[src/rtl/muldiv_unit_pkg.sv]
// Shared definitions for the iterative multiply/divide unit: op codes and FSM states.
package muldiv_unit_pkg;

   // op[1] selects divide, op[0] selects signed
   localparam logic [1:0] OP_MULU = 2'b00;
   localparam logic [1:0] OP_MULS = 2'b01;
   localparam logic [1:0] OP_DIVU = 2'b10;
   localparam logic [1:0] OP_DIVS = 2'b11;

   typedef enum logic [1:0] {
      ST_IDLE  = 2'b00,
      ST_CALC  = 2'b01,
      ST_FIXUP = 2'b10,
      ST_DONE  = 2'b11
   } state_t;

endpackage

[src/rtl/muldiv_step.sv]
// One radix-2 iteration on the double-width accumulator.
// Multiply: acc = {partial_hi, multiplier_lo}; conditional add then shift right.
// Divide:   acc = {remainder, dividend/quotient}; shift left, trial subtract, restore.
module muldiv_step #(
   parameter int WIDTH = 16
) (
   input  logic                 is_div,
   input  logic [2*WIDTH-1:0]   acc,
   input  logic [WIDTH-1:0]     opnd,
   output logic [2*WIDTH-1:0]   acc_next
);

   logic [WIDTH:0]   sum;
   logic [2*WIDTH:0] sh;
   logic [WIDTH:0]   diff;

   // single add-shift or subtract-restore step
   always_comb begin
      sum      = {1'b0, acc[2*WIDTH-1:WIDTH]} + (acc[0] ? {1'b0, opnd} : '0);
      sh       = {acc, 1'b0};
      diff     = sh[2*WIDTH:WIDTH] - {1'b0, opnd};
      acc_next = '0;
      if (!is_div)
         acc_next = {sum, acc[WIDTH-1:1]};
      else if (!diff[WIDTH])
         acc_next = {diff[WIDTH-1:0], sh[WIDTH-1:1], 1'b1};
      else
         acc_next = sh[2*WIDTH-1:0];
   end

endmodule

[src/rtl/muldiv_unit.sv]
// Iterative multiply/divide unit for the EX stage. Operates on magnitudes and
// applies signs in a fixup cycle; double-width result goes out as lo/hi.
module muldiv_unit
   import muldiv_unit_pkg::*;
#(
   parameter int WIDTH     = 16,
   parameter bit SIGNED_EN = 1'b1
) (
   input  logic             clock,
   input  logic             reset,
   input  logic             start,
   input  logic [1:0]       op,
   input  logic             flush,
   input  logic [WIDTH-1:0] in_a,
   input  logic [WIDTH-1:0] in_b,
   output logic             busy,
   output logic             stall_req,
   output logic             done,
   output logic [WIDTH-1:0] result_lo,
   output logic [WIDTH-1:0] result_hi,
   output logic             div_by_zero,
   output logic             ovf
);

   localparam int CW = $clog2(WIDTH);
   localparam logic [WIDTH-1:0] MIN_VAL = {1'b1, {(WIDTH-1){1'b0}}};

   state_t             state, state_nxt;
   logic [2*WIDTH-1:0] acc, acc_step, prod;
   logic [WIDTH-1:0]   opnd, quo, rem, fix_lo, fix_hi;
   logic [CW-1:0]      count;
   logic               is_div, neg_q, neg_r, ovf_pend;
   logic               signed_op, sign_a, sign_b, launch, dbz_in;
   logic [WIDTH-1:0]   abs_a, abs_b;

   // operand conditioning at launch (magnitudes, signs, early exits)
   always_comb begin
      signed_op = SIGNED_EN && op[0];
      sign_a    = signed_op & in_a[WIDTH-1];
      sign_b    = signed_op & in_b[WIDTH-1];
      abs_a     = sign_a ? -in_a : in_a;
      abs_b     = sign_b ? -in_b : in_b;
      launch    = start & ~flush & (state == ST_IDLE);
      dbz_in    = op[1] & (in_b == '0);
   end

   muldiv_step #(.WIDTH(WIDTH)) u_step (
      .is_div   (is_div),
      .acc      (acc),
      .opnd     (opnd),
      .acc_next (acc_step)
   );

   // sign fixup of the finished magnitudes; MIN/-1 falls out as MIN naturally
   always_comb begin
      prod   = neg_q ? -acc : acc;
      quo    = neg_q ? -acc[WIDTH-1:0] : acc[WIDTH-1:0];
      rem    = neg_r ? -acc[2*WIDTH-1:WIDTH] : acc[2*WIDTH-1:WIDTH];
      fix_lo = is_div ? quo : prod[WIDTH-1:0];
      fix_hi = is_div ? rem : prod[2*WIDTH-1:WIDTH];
   end

   // state register
   always_ff @(posedge clock or negedge reset) begin
      if (!reset) state <= ST_IDLE;
      else        state <= state_nxt;
   end

   // next-state logic; flush overrides everything
   always_comb begin
      state_nxt = state;
      if (flush) state_nxt = ST_IDLE;
      else begin
         case (state)
            ST_IDLE:  if (start) state_nxt = dbz_in ? ST_DONE : ST_CALC;
            ST_CALC:  if (count == '0) state_nxt = ST_FIXUP;
            ST_FIXUP: state_nxt = ST_DONE;
            ST_DONE:  state_nxt = ST_IDLE;
            default:  state_nxt = ST_IDLE;
         endcase
      end
   end

   // FSM outputs
   always_comb begin
      busy      = (state != ST_IDLE);
      done      = (state == ST_DONE);
      stall_req = (start & (state == ST_IDLE) & ~flush) | (busy & (state != ST_DONE));
   end

   // datapath: load at launch, iterate in CALC, publish results entering DONE
   always_ff @(posedge clock or negedge reset) begin
      if (!reset) begin
         acc         <= '0;
         opnd        <= '0;
         count       <= '0;
         is_div      <= 1'b0;
         neg_q       <= 1'b0;
         neg_r       <= 1'b0;
         ovf_pend    <= 1'b0;
         result_lo   <= '0;
         result_hi   <= '0;
         div_by_zero <= 1'b0;
         ovf         <= 1'b0;
      end else if (launch) begin
         opnd     <= op[1] ? abs_b : abs_a;
         acc      <= {{WIDTH{1'b0}}, (op[1] ? abs_a : abs_b)};
         count    <= CW'(WIDTH - 1);
         is_div   <= op[1];
         neg_q    <= sign_a ^ sign_b;
         neg_r    <= sign_a;
         ovf_pend <= signed_op & op[1] & (in_a == MIN_VAL) & (in_b == '1);
         if (dbz_in) begin
            result_lo   <= '1;
            result_hi   <= in_a;
            div_by_zero <= 1'b1;
            ovf         <= 1'b0;
         end
      end else if (!flush && state == ST_CALC) begin
         acc   <= acc_step;
         count <= count - 1'b1;
      end else if (!flush && state == ST_FIXUP) begin
         result_lo   <= fix_lo;
         result_hi   <= fix_hi;
         div_by_zero <= 1'b0;
         ovf         <= ovf_pend;
      end
   end

endmodule

[config.mk]
export PLATFORM = ihp-sg13g2
export DESIGN_NAME = muldiv_unit
export DESIGN_NICKNAME = d
export VERILOG_FILES = /design/src/rtl/muldiv_unit_pkg.sv /design/src/rtl/muldiv_step.sv /design/src/rtl/muldiv_unit.sv
export SDC_FILE = /design/constraint.sdc
export NUM_CORES = 1
export LEC_CHECK = 0
export ABC_AREA = 1
export BUFFER_PORTS_ARGS = -buffer_cell sg13g2_buf_2
export CAP_MARGIN = 20
export CORE_ASPECT_RATIO = 1.4
export CORE_MARGIN = 25
export CORE_UTILIZATION = 61
export CTS_BUF_LIST = sg13g2_buf_16
export CTS_CLUSTER_DIAMETER = 80
export DETAILED_ROUTE_END_ITERATION = 10
export PLACE_DENSITY = 0.83
export SYNTH_ARGS = -nofsm -noshare
export SYNTH_HDL_FRONTEND = slang
export SYNTH_SLANG_ARGS = --single-unit
[constraint.sdc]
create_clock -name clock -period 3.3 [get_ports clock]
set_input_delay 0.66 -clock clock [delete_from_list [all_inputs] [get_ports clock]]
set_output_delay 0.66 -clock clock [all_outputs]
set_load 0.05 [all_outputs]
-- After elaboration in Yosys (flattened, before gate mapping)
Cells that the tools add are included.
Widths: inputs -> output; s select.
- multiply operators: 0
- shift-type cells: 0
- add/sub/neg operators: 8
- reduce and logical (&&, ||, !) cells: 11
- mux-type cells: 37
- bitwise logic cells: 14
- divide/modulo/power cells: 0
- equal/unequal tests: 10
- $lt $le $gt $ge: 0
- operator list (operator ; count):
    $mux 16 ; 17
    $mux 32 ; 5
    $neg 16->16 ; 4
    $eq 16x16->1 const B ; 2
    $neg 32->32 ; 1
    $add 16x17->17 ; 1
    $sub 17x16->17 ; 1
    $logic_not 16->1 ; 1
    $and 1x1->1 ; 11
    $mux 1 ; 8
    $mux 2 ; 4
    $mux 4 ; 2
    $pmux 2 s4 ; 1
    $ne 3x3->1 const B ; 2
    $reduce_bool 2->1 ; 3
    $eq 2x2->1 const B ; 2
    $logic_not 4->1 ; 1
    $ne 2x2->1 const B ; 2
    $sub 4x1->4 const B ; 1
    $reduce_and 3->1 ; 1
    $eq 2x1->1 const B ; 1
    $logic_and 1x1->1 ; 2
    $logic_not 2->1 ; 1
    $ne 2x1->1 const B ; 1
    other kinds (5) ; 5
- output and inout bits: 37
- RAM bits: 0
- register bits after elaboration: 92
- word-level logic and storage cells: 92
- input bits: 38
- memories: 0
- bits in latches: 0
- bits in read-only memories: 0

-- Depth between registers and ports, before layout
Gate-level depths: netlist (run 1).
- depth after elaboration: 6
- gate-level depth with buffers: 29
- depth with buffers taken out: 28

-- Hierarchy
Synthesis (run 1) repeated with hierarchy kept, for this count alone.
- cell total of the unflattened synthesis: 1100
- area, all modules: 13231.1 sq um
- modules (own cells, without submodules) (module ; area an instance (sq um) ; instances ; cells an instance ; sequential area each (sq um)):
    muldiv_unit ; 10054.6 ; 1 ; 734 ; 4507.0
    muldiv_step ; 3176.6 ; 1 ; 366 ; 0.0

-- Worst setup path before layout (run 1)
No wires, ideal clock.
- kind: input-to-reg
- from: in in_b[0]
- to: reg result_lo[10]
- data required time: 3.175 ns
- library setup time: 0.125 ns
- path buffers: 2
- path slack: 0.743 ns
- stages: 26
- arrival: 2.432 ns
- path through: inv_2 nand3b_1 nand2b_1 nor2_2 inv_1 nor2_1 nand3b_1 or2_1 nor2_2 inv_1 nor2_2 inv_1 nor2_2 nand2_1 nor2_1 inv_1 nor2_1 inv_1 nor3_2 a21oi_1 nor2_2 buf_8 inv_4 nor2_2 buf_8 a22oi_1
- longest elaborated chain between the ends: 4
- ends and longest elaborated chain (item ; line ; RTL):
    start, declared ; muldiv_unit.sv:15 ; input logic [WIDTH-1:0] in_b,
    $logic_not 16->1 ; muldiv_unit.sv:44 ; dbz_in = op[1] & (in_b == '0);
    $and 1x1->1 ; muldiv_unit.sv:44 ;
    $ne 2x1->1 (no line) ; n/a ;
    $reduce_and 3->1 (no line) ; n/a ;
    end signal, assigned ; muldiv_unit.sv:123 ; result_lo <= fix_lo;
    end, declared ; muldiv_unit.sv:19 ; output logic [WIDTH-1:0] result_lo,
No other way between the ends.
A chain may end at the register's enable or synchronous reset.

-- Worst setup path after layout (run 1)
- from: reg acc[0]
- to: reg result_hi[12]
- longest elaborated chain between the ends: 6
- ends and longest elaborated chain (item ; line ; RTL):
    start, declared ; muldiv_unit.sv:29 ; logic [2*WIDTH-1:0] acc, acc_step, prod;
    start signal, assigned ; muldiv_unit.sv:107 ; acc <= {{WIDTH{1'b0}}, (op[1] ? abs_a : abs_b)};
    start signal, assigned ; muldiv_unit.sv:120 ; acc <= acc_step;
    $neg 32->32 ; muldiv_unit.sv:56 ; prod = neg_q ? -acc : acc;
    $mux 32 ; muldiv_unit.sv:56 ;
    $mux 16 ; muldiv_unit.sv:60 ; fix_hi = is_div ? rem : prod[2*WIDTH-1:WIDTH];
    $mux 16 ; muldiv_unit.sv:122 ; end else if (!flush && state == ST_FIXUP) begin
    $mux 16 ; muldiv_unit.sv:119 ; end else if (!flush && state == ST_CALC) begin
    $mux 16 ; muldiv_unit.sv:105 ; end else if (launch) begin
    end signal, assigned ; muldiv_unit.sv:115 ; result_hi <= in_a;
    end signal, assigned ; muldiv_unit.sv:124 ; result_hi <= fix_hi;
    end, declared ; muldiv_unit.sv:20 ; output logic [WIDTH-1:0] result_hi,
No other way between the ends. The select of a mux whose other input is x is not followed.

==> results.json, run 1 <==
{
  "drt_pass1_iterations": 5,
  "nNetsFinal": 1153,
  "dieHeight_um": 221.4,
  "cts_resized": 0,
  "num_vias": 7382,
  "post-route-min-period_ps": 2940,
  "overflow": 0,
  "drive_gt1_share_pct": 12.53,
  "drt_iter0_drc": 726,
  "yosys.area_share.simple_pct": 25.56,
  "grt_pass1_wl_um": 47730,
  "drtAntennaViolNets": 0,
  "synth_cells": 1005,
  "rsz0062_at_grt": "false",
  "ir_worst_vdd_mv": 11.32,
  "crit_top_cell": "nand2_2",
  "p_per_area_mw_per_mm2": 452.7,
  "critPathKind": "reg2reg",
  "synth_comb_area_leader": "simple AND/OR/NAND/NOR gates",
  "core-area_mm2": 0.02028,
  "relSlewSlack_pct": 82.37,
  "ys_types": 35,
  "grtUsageTotal_pct": 11.12,
  "clk_pin_slew_ps": 20,
  "cts-root-buf": "buf_16",
  "finalHoldViolCount": 0,
  "clock_latency_ps": 220,
  "synth_common_cells": "nand2_1 (146), inv_1 (136), o21ai_1 (101)",
  "critPathTopFamily": "simple AND/OR/NAND/NOR gates",
  "final-setup-viol-count": 0,
  "arrival_ps": 3030,
  "hold_class": "reg2reg",
  "design.die.area_mm2": 0.03816,
  "cts_setup_buffers": 0,
  "finalWeightedCongestion": 0.5599,
  "avgSynthCellArea_um2": 12.73,
  "tns_ps": 0,
  "initial_core_util_pct": 63.10,
  "grt_pass1_vias": 6967,
  "layout_setup_ws_ps": 360.0,
  "endpoint_kind": "register",
  "drv_fanout": 1,
  "n_tap_cell": 0,
  "io_pins": 75,
  "hold_ws_ps": 293.9,
  "dp_hpwl_um": 24960,
  "cts.sinks": 92,
  "io_buffers": 74,
  "required_ps": 3390,
  "grt_max_degree": 17,
  "p_leak_nw": 454.6,
  "worst_pin_slew_ps": 442.1,
  "synth_top_area_share_pct": 35.23,
  "cp_num_buf_inv": 3,
  "fin_skew_ps": 8.219,
  "viasPerCell": 6.609,
  "antennaDiodeCount": 0,
  "cts_tree": "done",
  "regArea_mm2": 0.004507,
  "ys_seq_area_share_pct": 35.23,
  "row_count": 44,
  "die_w_um": 172.4,
  "critPathSlowestCell": "dfrbpq_1",
  "drv_slew": 0,
  "route.detailed.drc": 0,
  "status": "finished, violations left",
  "ys_ff_latch": 92,
  "multi_input_area_mm2": 0.006773,
  "fillers": 1057,
  "cpPeakStageDelay_ps": 280,
  "critPathLaunchType": "register",
  "area_delta_synth_final_pct": 10.44,
  "h-tree-depth": 4,
  "synth_fp_nets": 1043,
  "dp_slack_ps": 230.5,
  "holdBufCountCts": 0,
  "synth.area.top_cells": "dfrbpq_1 (35%), nand2_1 (8.3%), xnor2_1 (7.4%)",
  "yosysWarnings": 1,
  "wl_um": 30920,
  "yosys.area.top_type": "dfrbpq_1",
  "crit_path_max_fanout": 6,
  "numCtsBuffers": 17,
  "max-cap-violations": 0,
  "fmax_mhz": 340.1,
  "synth_area_mm2": 0.01280,
  "synth_mux_area_share_pct": 0.2837,
  "cp.depth": 22,
  "synthXorXnorAreaFrac_pct": 8.736,
  "violations": "max-fanout violations",
  "finalCritPeriodShare_pct": 89.09,
  "worstPathCellList": "inv_8, nand3_1, nand2b_1, nor2_2, nand2_2, nor2_2, nand3_1, nor3_2, nand3_1, nor2_2, nand2_2, o21ai_1, nand2_2, nor3_2, nand2_2, inv_2, nand2_2, inv_2, a21oi_1, xnor2_1, o21ai_1, o21ai_1",
  "synth.most_common_cell": "nand2_1",
  "hold_path_depth": 2,
  "total_power_mw": 6.398,
  "yosys_most_used_dff": "dfrbpq_1",
  "cts.path.max_buffers": 2,
  "grt_antenna_before_repair": 0,
  "synth-compound-area-share_pct": 18.35,
  "reg2regPathDepth": 22,
  "wl_per_cell_um": 27.68
}
worst min-delay path, stage by stage (launching register included):
cell and delay (ps):
dfrbpq_1 180, inv_1 30, a21oi_1 50
kinds of logic (layout without fill, tap and decap cells):
kind of cell,count (synthesis),in the layout
DFF,92,92
and+or+nand+nor,386,386
muxes,2,2
AOI/OAI and AO/OA,243,243
buffers and inverters,205,317
xor gates and xnor gates,77,77
cell type report:
class / instances / share of cell area [%]
Multi-Input combinational cell: 708 / 47.93
Timing Repair Buffer: 148 / 8.552
Inverter: 148 / 6.009
Clock inverter: 4 / 0.1541
Sequential cell: 92 / 31.90
Clock buffer: 17 / 5.457
cells in the final DEF, fill, tap and decap left out, types with 8 or more instances in the layout:
master and n:
nand3b_1 11, buf_1 74, dfrbpq_1 92, nand2_2 21
buf_16 17, nor3_1 25, a21oi_1 80, nor2_1 65
buf_2 74, nand2b_1 18, inv_1 140, xor2_1 12
nand3_1 59, inv_2 8, a22oi_1 51, xnor2_1 65
o21ai_1 101, nor2_2 11, nand2_1 146
state kept, by name (all words and copies together) (netlist names):
| name | count |
|---|---|
| div_by_zero | 1 |
| neg_q | 1 |
| is_div | 1 |
| opnd | 16 |
| acc | 32 |
| count | 4 |
| ovf_pend | 1 |
| state | 2 |
| result_hi | 16 |
| neg_r | 1 |
| result_lo | 16 |
| ovf | 1 |
power by group:
group / internal, mW / switching (mW)
Sequential: 2.14 / 0.322
Combinational: 0.967 / 1.87
Clock: 0.746 / 0.349
Total: 3.86 / 2.54
metrics by stage:
stage | std cells | area (um2) | utilization, %
after floorplan | 1005 | 12800 | -
after global placement | 1096 | 13340 | 65.77
after detailed placement | 1096 | 13340 | 65.77
after CTS | 1117 | 14130 | 69.69
after global routing | 1117 | 14130 | 69.69
final | 1117 | 14130 | 69.69
path summary, 6_finish.rpt:
check                      slack (ps)                     from                        end
max                               360       acc[0]$_DFFE_PN0P_  result_hi[12]$_DFFE_PN0P_
max in group asynchronous        1820                    reset        acc[20]$_DFFE_PN0P_
min in group asynchronous         880                    reset       count[1]$_DFFE_PN0P_
max reg2reg                       360       acc[0]$_DFFE_PN0P_  result_hi[12]$_DFFE_PN0P_
min reg2reg                       290  div_by_zero$_DFFE_PN0P_    div_by_zero$_DFFE_PN0P_
min                               290  div_by_zero$_DFFE_PN0P_    div_by_zero$_DFFE_PN0P_
metal layers:
layer	wire [um]	global-route usage, %
Metal2	14620	28.72
Metal4	3260	1.128
Metal3	12920	16.08
Metal5	120	0
Power figures use the tool's default switching activity.
==> inputs of run 2 (changes only) <==
- ABC_AREA: 1 -> unset
- CORE_UTILIZATION: 61 -> 62
==> run 2 against run 1 <==
The run still ends with max-fanout violations unresolved. Setup slack improved by 340 ps. Clock power barely moved. Non-clock buffer count rose by 32. Die area rose by 8.6%. Flip-flop and latch count did not move. Via count rose by 10%. Combinational power fell by 34%. Worst hold slack got worse by 15 ps. Wire length rose by 4.4%. Critical path depth fell by 8. Synthesized cell count rose by 9.8%.
==> results.json, run 2 <==
{
  "drt_pass1_iterations": 5,
  "largest_reg_flops": 32,
  "critPathLaunchType": "input port",
  "critPathTopFamily": "simple AND/OR/NAND/NOR gates",
  "wl_um": 32280,
  "io_pins": 75,
  "layout_setup_ws_ps": 700.8,
  "fin_skew_ps": 5.904,
  "finalWeightedCongestion": 0.5357,
  "cts_tree": "done",
  "viasPerCell": 6.779,
  "hold_class": "reg2reg",
  "final_util_pct": 68.16,
  "row_count": 47,
  "grt_antenna_before_repair": 0,
  "rsz0062_at_grt": "false",
  "ys_ff_latch": 92,
  "yosys_most_used_dff": "dfrbpq_1",
  "overflow": 0,
  "finalCritPeriodShare_pct": 78.76,
  "cpPeakStageDelay_ps": 250,
  "finalHoldViolCount": 0,
  "holdBufCountCts": 0,
  "cp_num_buf_inv": 3,
  "design.die.area_mm2": 0.04146,
  "cts-root-buf": "buf_16",
  "avgSynthCellArea_um2": 13.17,
  "h-tree-depth": 4,
  "tns_ps": 0,
  "final-setup-viol-count": 0,
  "route.detailed.drc": 0,
  "wl_metal3_um": 13200,
  "grt_pass1_vias": 7568,
  "antennaDiodeCount": 0,
  "yosys.area.top_type": "dfrbpq_1",
  "clk_pin_slew_ps": 30,
  "drive_gt1_share_pct": 10.18,
  "drv_slew": 0,
  "yosysWarnings": 1,
  "grtUsageTotal_pct": 10.58,
  "ir_worst_vdd_mv": 13.79,
  "p_per_area_mw_per_mm2": 318.1,
  "core-area_mm2": 0.02285,
  "grt_max_degree": 17,
  "dp_slack_ps": 509.2,
  "synth_common_cells": "nand2_1 (144), o21ai_1 (140), a21oi_1 (104)",
  "synth.most_common_cell": "nand2_1",
  "numCtsBuffers": 17,
  "critPathSlowestCell": "or4_1",
  "io_buffers": 74,
  "endpoint_kind": "register",
  "relSlewSlack_pct": 71.22,
  "layout_commonest_cell": "nand2_1",
  "synth.area.top_cells": "dfrbpq_1 (31%), o21ai_1 (8.7%), xnor2_1 (8.5%)",
  "worstPathCellList": "buf_2, nor4_2, nand3_1, or4_1, nor4_2, nor2b_2, nand2b_2, nor3_2, o21ai_1, or2_1, buf_1, buf_1, a21oi_1, a21o_1",
  "cts_resized": 0,
  "ys_seq_area_share_pct": 31.02,
  "p_leak_nw": 541.7,
  "num_vias": 8121,
  "die_w_um": 179.4,
  "post-route-min-period_ps": 2599,
  "max_flop_register": "acc",
  "drt_iter0_drc": 748,
  "drtAntennaViolNets": 0,
  "metal4_wirelength_um": 2497,
  "area_delta_synth_final_pct": 7.205,
  "clock_latency_ps": 220,
  "status": "finished, violations left",
  "final_cell_mix": "nand2_1 (144), o21ai_1 (140), a21oi_1 (104), buf_1 (104), dfrbpq_1 (92)",
  "dieHeight_um": 231.1,
  "drv_fanout": 1,
  "max-cap-violations": 0,
  "critPathKind": "in2reg",
  "wl_metal2_um": 16580,
  "synth_cells": 1103,
  "fmax_mhz": 384.7,
  "initial_core_util_pct": 63.58,
  "dp_hpwl_um": 25500,
  "grt_pass1_wl_um": 50710,
  "arrival_ps": 2700,
  "cts.path.max_buffers": 2,
  "cts_setup_buffers": 0,
  "required_ps": 3400,
  "ys_types": 41,
  "crit_path_max_fanout": 8,
  "synth_fp_nets": 1141,
  "wl_per_cell_um": 26.95,
  "synth_top_area_share_pct": 31.02,
  "violations": "max-fanout violations",
  "synth_area_mm2": 0.01453,
  "top_layer": "Metal5",
  "n_tap_cell": 0,
  "cts.sinks": 92,
  "nNetsFinal": 1234,
  "worst_pin_slew_ps": 721.5
}
run 2: changes by cell type in the layout (fill, tap and decap cells not counted), sizes merged, moves of 20 or more:
cell | before | now
buf | 165 | 197
a22oi | 51 | 22
a21oi | 80 | 105
nand3 | 59 | 29
xnor2 | 65 | 85
nor2 | 76 | 99
nand2 | 167 | 145
inv | 152 | 48
o21ai | 101 | 140
nor2b | 7 | 36
run 2: final cells by class:
type                       count  area (um2)
clock inverter                 4       21.77
timing repair buffer         180        1444
multi-input combinational    861        8582
sequential                    92        4507
fill                        1150        7278
inverter                      44       250.4
clock buffer                  17       771.1
run 2: where the power goes:
| part | switching (mW) | internal, mW |
|---|---|---|
| Clock | 0.353 | 0.746 |
| Sequential | 0.196 | 1.78 |
| Combinational | 1.14 | 0.737 |
run 2: path summary, 6_finish.rpt:
kind / slack (ps) / to / cells after the start / start
max in group asynchronous: 1860 / opnd[6]$_DFFE_PN0P_ / 4 / reset
min reg2reg: 280 / result_hi[5]$_DFFE_PN0P_ / 2 / result_hi[5]$_DFFE_PN0P_
max reg2reg: 720 / result_hi[12]$_DFFE_PN0P_ / 11 / acc[0]$_DFFE_PN0P_
min: 280 / result_hi[5]$_DFFE_PN0P_ / 2 / result_hi[5]$_DFFE_PN0P_
max: 700 / result_lo[2]$_DFFE_PN0P_ / 14 / in_b[0]
min in group asynchronous: 690 / result_lo[9]$_DFFE_PN0P_ / 1 / reset
run 2: stage by stage:
stage | instance area, um2 | hold slack [ps] | std cells | total power, mW
6_report | 15580 | 279.0 | 1198 | 4.954
5_1_grt | 15580 | 299.3 | 1198 | 5.200
4_1_cts | 15580 | 282.2 | 1198 | 4.922
3_5_place_dp | 14780 | 275.2 | 1177 | 3.800
3_3_place_gp | 14780 | 273.0 | 1177 | 3.759
2_1_floorplan | 14530 | 267.8 | 1103 | 3.494
run 2: cells by family (layout without fill, tap and decap cells):
family                 after synthesis  after routing  synth area share (%)
AND/OR/NAND/NOR                    431            431                 25.59
AO/OA/AOI/OAI                      299            299                 19.94
flip-flops                          92             92                 31.02
multiplexers                        18             18                 2.248
XOR/XNOR                           113            113                 11.29
buffers and inverters              150            245                 9.916
run 2: worst register-to-register path, stage delays in order (launching register included):
cell and delay [ps]:
dfrbpq_1 280, or4_1 300, nor4_2 160, nand4_1 330
nor4_2 280, a21oi_2 200, nor2_2 220, nand2_2 150
o21ai_1 140, xor2_1 140, a21oi_1 130, mux2_1 140
run 2: layer usage:
| metal | GRT usage [%] | up-vias |
|---|---|---|
| Metal2 | 27.89 | 3756 |
| Metal3 | 15.21 | 386 |
| Metal4 | 0.4659 | 2 |
| Metal5 | 0 | - |
| Metal1 | - | 3977 |
==> inputs of run 3 (changes only) <==
- clock period: 3.3 -> 2.6 ns (I/O delays scaled with it)
==> run 3 against run 2 <==
The run still ends with max-fanout violations unresolved. Utilization is 0.50 points higher. Highest routed layer unchanged. Register-to-register slack worse by 420 ps. Setup slack worse by 430 ps. Critical path depth stayed put. Largest power group unchanged. Flip-flop and latch count stayed put. Clock skew is 3.9 ps higher. Cell area is 0.73% higher. Largest cell class unchanged. First-iteration DRC count is 20% lower.
==> results.json, run 3 (synthesis results as in run 2) <==
{
  "drv_slew": 0,
  "grt_pass1_wl_um": 50160,
  "clk_pin_slew_ps": 20,
  "overflow": 0,
  "grt_antenna_before_repair": 0,
  "viasPerCell": 6.565,
  "initial_core_util_pct": 63.58,
  "rsz0062_at_grt": "false",
  "cts.sinks": 92,
  "post-route-min-period_ps": 2332,
  "antennaDiodeCount": 0,
  "critPathSlowestCell": "or4_1",
  "drive_gt1_share_pct": 10.31,
  "wl_um": 31680,
  "relSlewSlack_pct": 81.81,
  "cts.path.max_buffers": 2,
  "final-setup-viol-count": 0,
  "drtAntennaViolNets": 0,
  "p_per_area_mw_per_mm2": 399.6,
  "critPathLaunchType": "input port",
  "die_w_um": 179.4,
  "dieHeight_um": 231.1,
  "ir_worst_vdd_mv": 4.493,
  "finalWeightedCongestion": 0.5318,
  "fin_skew_ps": 9.851,
  "worst_pin_slew_ps": 456.1,
  "hold_class": "reg2reg",
  "dp_slack_ps": 62.61,
  "finalCritPeriodShare_pct": 89.68,
  "wl_per_cell_um": 26.11,
  "io_buffers": 74,
  "arrival_ps": 2440,
  "row_count": 47,
  "cts_resized": 0,
  "fmax_mhz": 428.9,
  "h-tree-depth": 4,
  "cts_setup_buffers": 0,
  "required_ps": 2700,
  "holdBufCountCts": 0,
  "final_util_pct": 68.66,
  "final_cell_mix": "nand2_1 (144), o21ai_1 (140), buf_1 (116)",
  "critPathKind": "in2reg",
  "multi_input_area_mm2": 0.008582,
  "worstPathCellList": "buf_2, nor4_2, nand3_1, or4_1, nor4_2, nor2b_2, nand2b_2, nor3_2, o21ai_1, or2_1, buf_2, buf_1, a21oi_1, a21o_1",
  "drt_iter0_drc": 599,
  "regArea_mm2": 0.004507,
  "cpPeakStageDelay_ps": 250,
  "status": "finished, violations left",
  "drv_fanout": 1,
  "max_flop_register": "acc",
  "num_vias": 7963,
  "design.die.area_mm2": 0.04146,
  "hold_ws_ps": 286.0,
  "area_delta_synth_final_pct": 7.992,
  "layout_commonest_cell": "nand2_1",
  "dp_hpwl_um": 25510,
  "io_pins": 75,
  "fillers": 1163,
  "nNetsFinal": 1249,
  "p_leak_nw": 531.7,
  "tns_ps": 0,
  "route.detailed.drc": 0,
  "grt_max_degree": 17,
  "layout_setup_ws_ps": 268.3,
  "finalHoldViolCount": 0,
  "max-cap-violations": 0,
  "cts_tree": "done",
  "total_power_mw": 6.270,
  "grt_pass1_vias": 7489,
  "cts-root-buf": "buf_16",
  "crit_path_max_fanout": 8,
  "grtUsageTotal_pct": 10.45,
  "numCtsBuffers": 17,
  "core-area_mm2": 0.02285,
  "endpoint_kind": "register",
  "n_tap_cell": 0,
  "largest_reg_flops": 32,
  "violations": "max-fanout violations",
  "drt_pass1_iterations": 5,
  "clock_latency_ps": 220
}
==> run 3: cell types whose count changed in the layout (fill, tap and decap cells not counted) <==
cell	delta
buf_2	+3
buf_1	+12
==> run 3: through the flow <==
step	instance area [um2]	instances
floorplan	14530	1103
global placement	14900	1192
detailed placement	14900	1192
CTS	15690	1213
global route	15690	1213
finish	15690	1213
==> run 3: path summary, 6_finish.rpt <==
| kind | depth (start not counted) | slack, ps | end | start |
|---|---|---|---|---|
| max | 14 | 270 | result_lo[1]$_DFFE_PN0P_ | in_b[1] |
| min | 2 | 290 | result_hi[7]$_DFFE_PN0P_ | result_hi[7]$_DFFE_PN0P_ |
| max reg2reg | 12 | 300 | acc[23]$_DFFE_PN0P_ | opnd[6]$_DFFE_PN0P_ |
| min reg2reg | 2 | 290 | result_hi[7]$_DFFE_PN0P_ | result_hi[7]$_DFFE_PN0P_ |
| max in group asynchronous | 4 | 1410 | acc[15]$_DFFE_PN0P_ | reset |
| min in group asynchronous | 1 | 550 | result_lo[15]$_DFFE_PN0P_ | reset |
==> run 3: power by group <==
group / switching, mW / total [mW] / internal [mW]
sequential: 0.230 / 2.49 / 2.26
combinational: 1.44 / 2.39 / 0.951
clock: 0.444 / 1.39 / 0.947
total: 2.11 / 6.27 / 4.15
==> run 3: per-layer routing <==
metal / track usage [%] / wire (um) / share of wire, % / up-vias
Metal3: 15.02 / 12910 / 41 / 353
Metal5: 0 / 2 / 0.0063 / -
Metal1: - / - / - / 4004
Metal4: 0.4447 / 2502 / 7.9 / 2
Metal2: 27.58 / 16260 / 51 / 3604
==> run 3: critical path: cells and delay by family <==
family	cells	cell delay, ps
AOI/OAI and AO/OA	3	300
buffers and inverters	3	350
and+or+nand+nor	8	1250
==> run 3: cell type report <==
class | instances | share of cell area [%]
inverter | 44 | 1.596
multi-input combinational | 861 | 54.69
sequential | 92 | 28.72
clock inverter | 4 | 0.1388
clock buffer | 17 | 4.914
timing repair buffer | 195 | 9.933
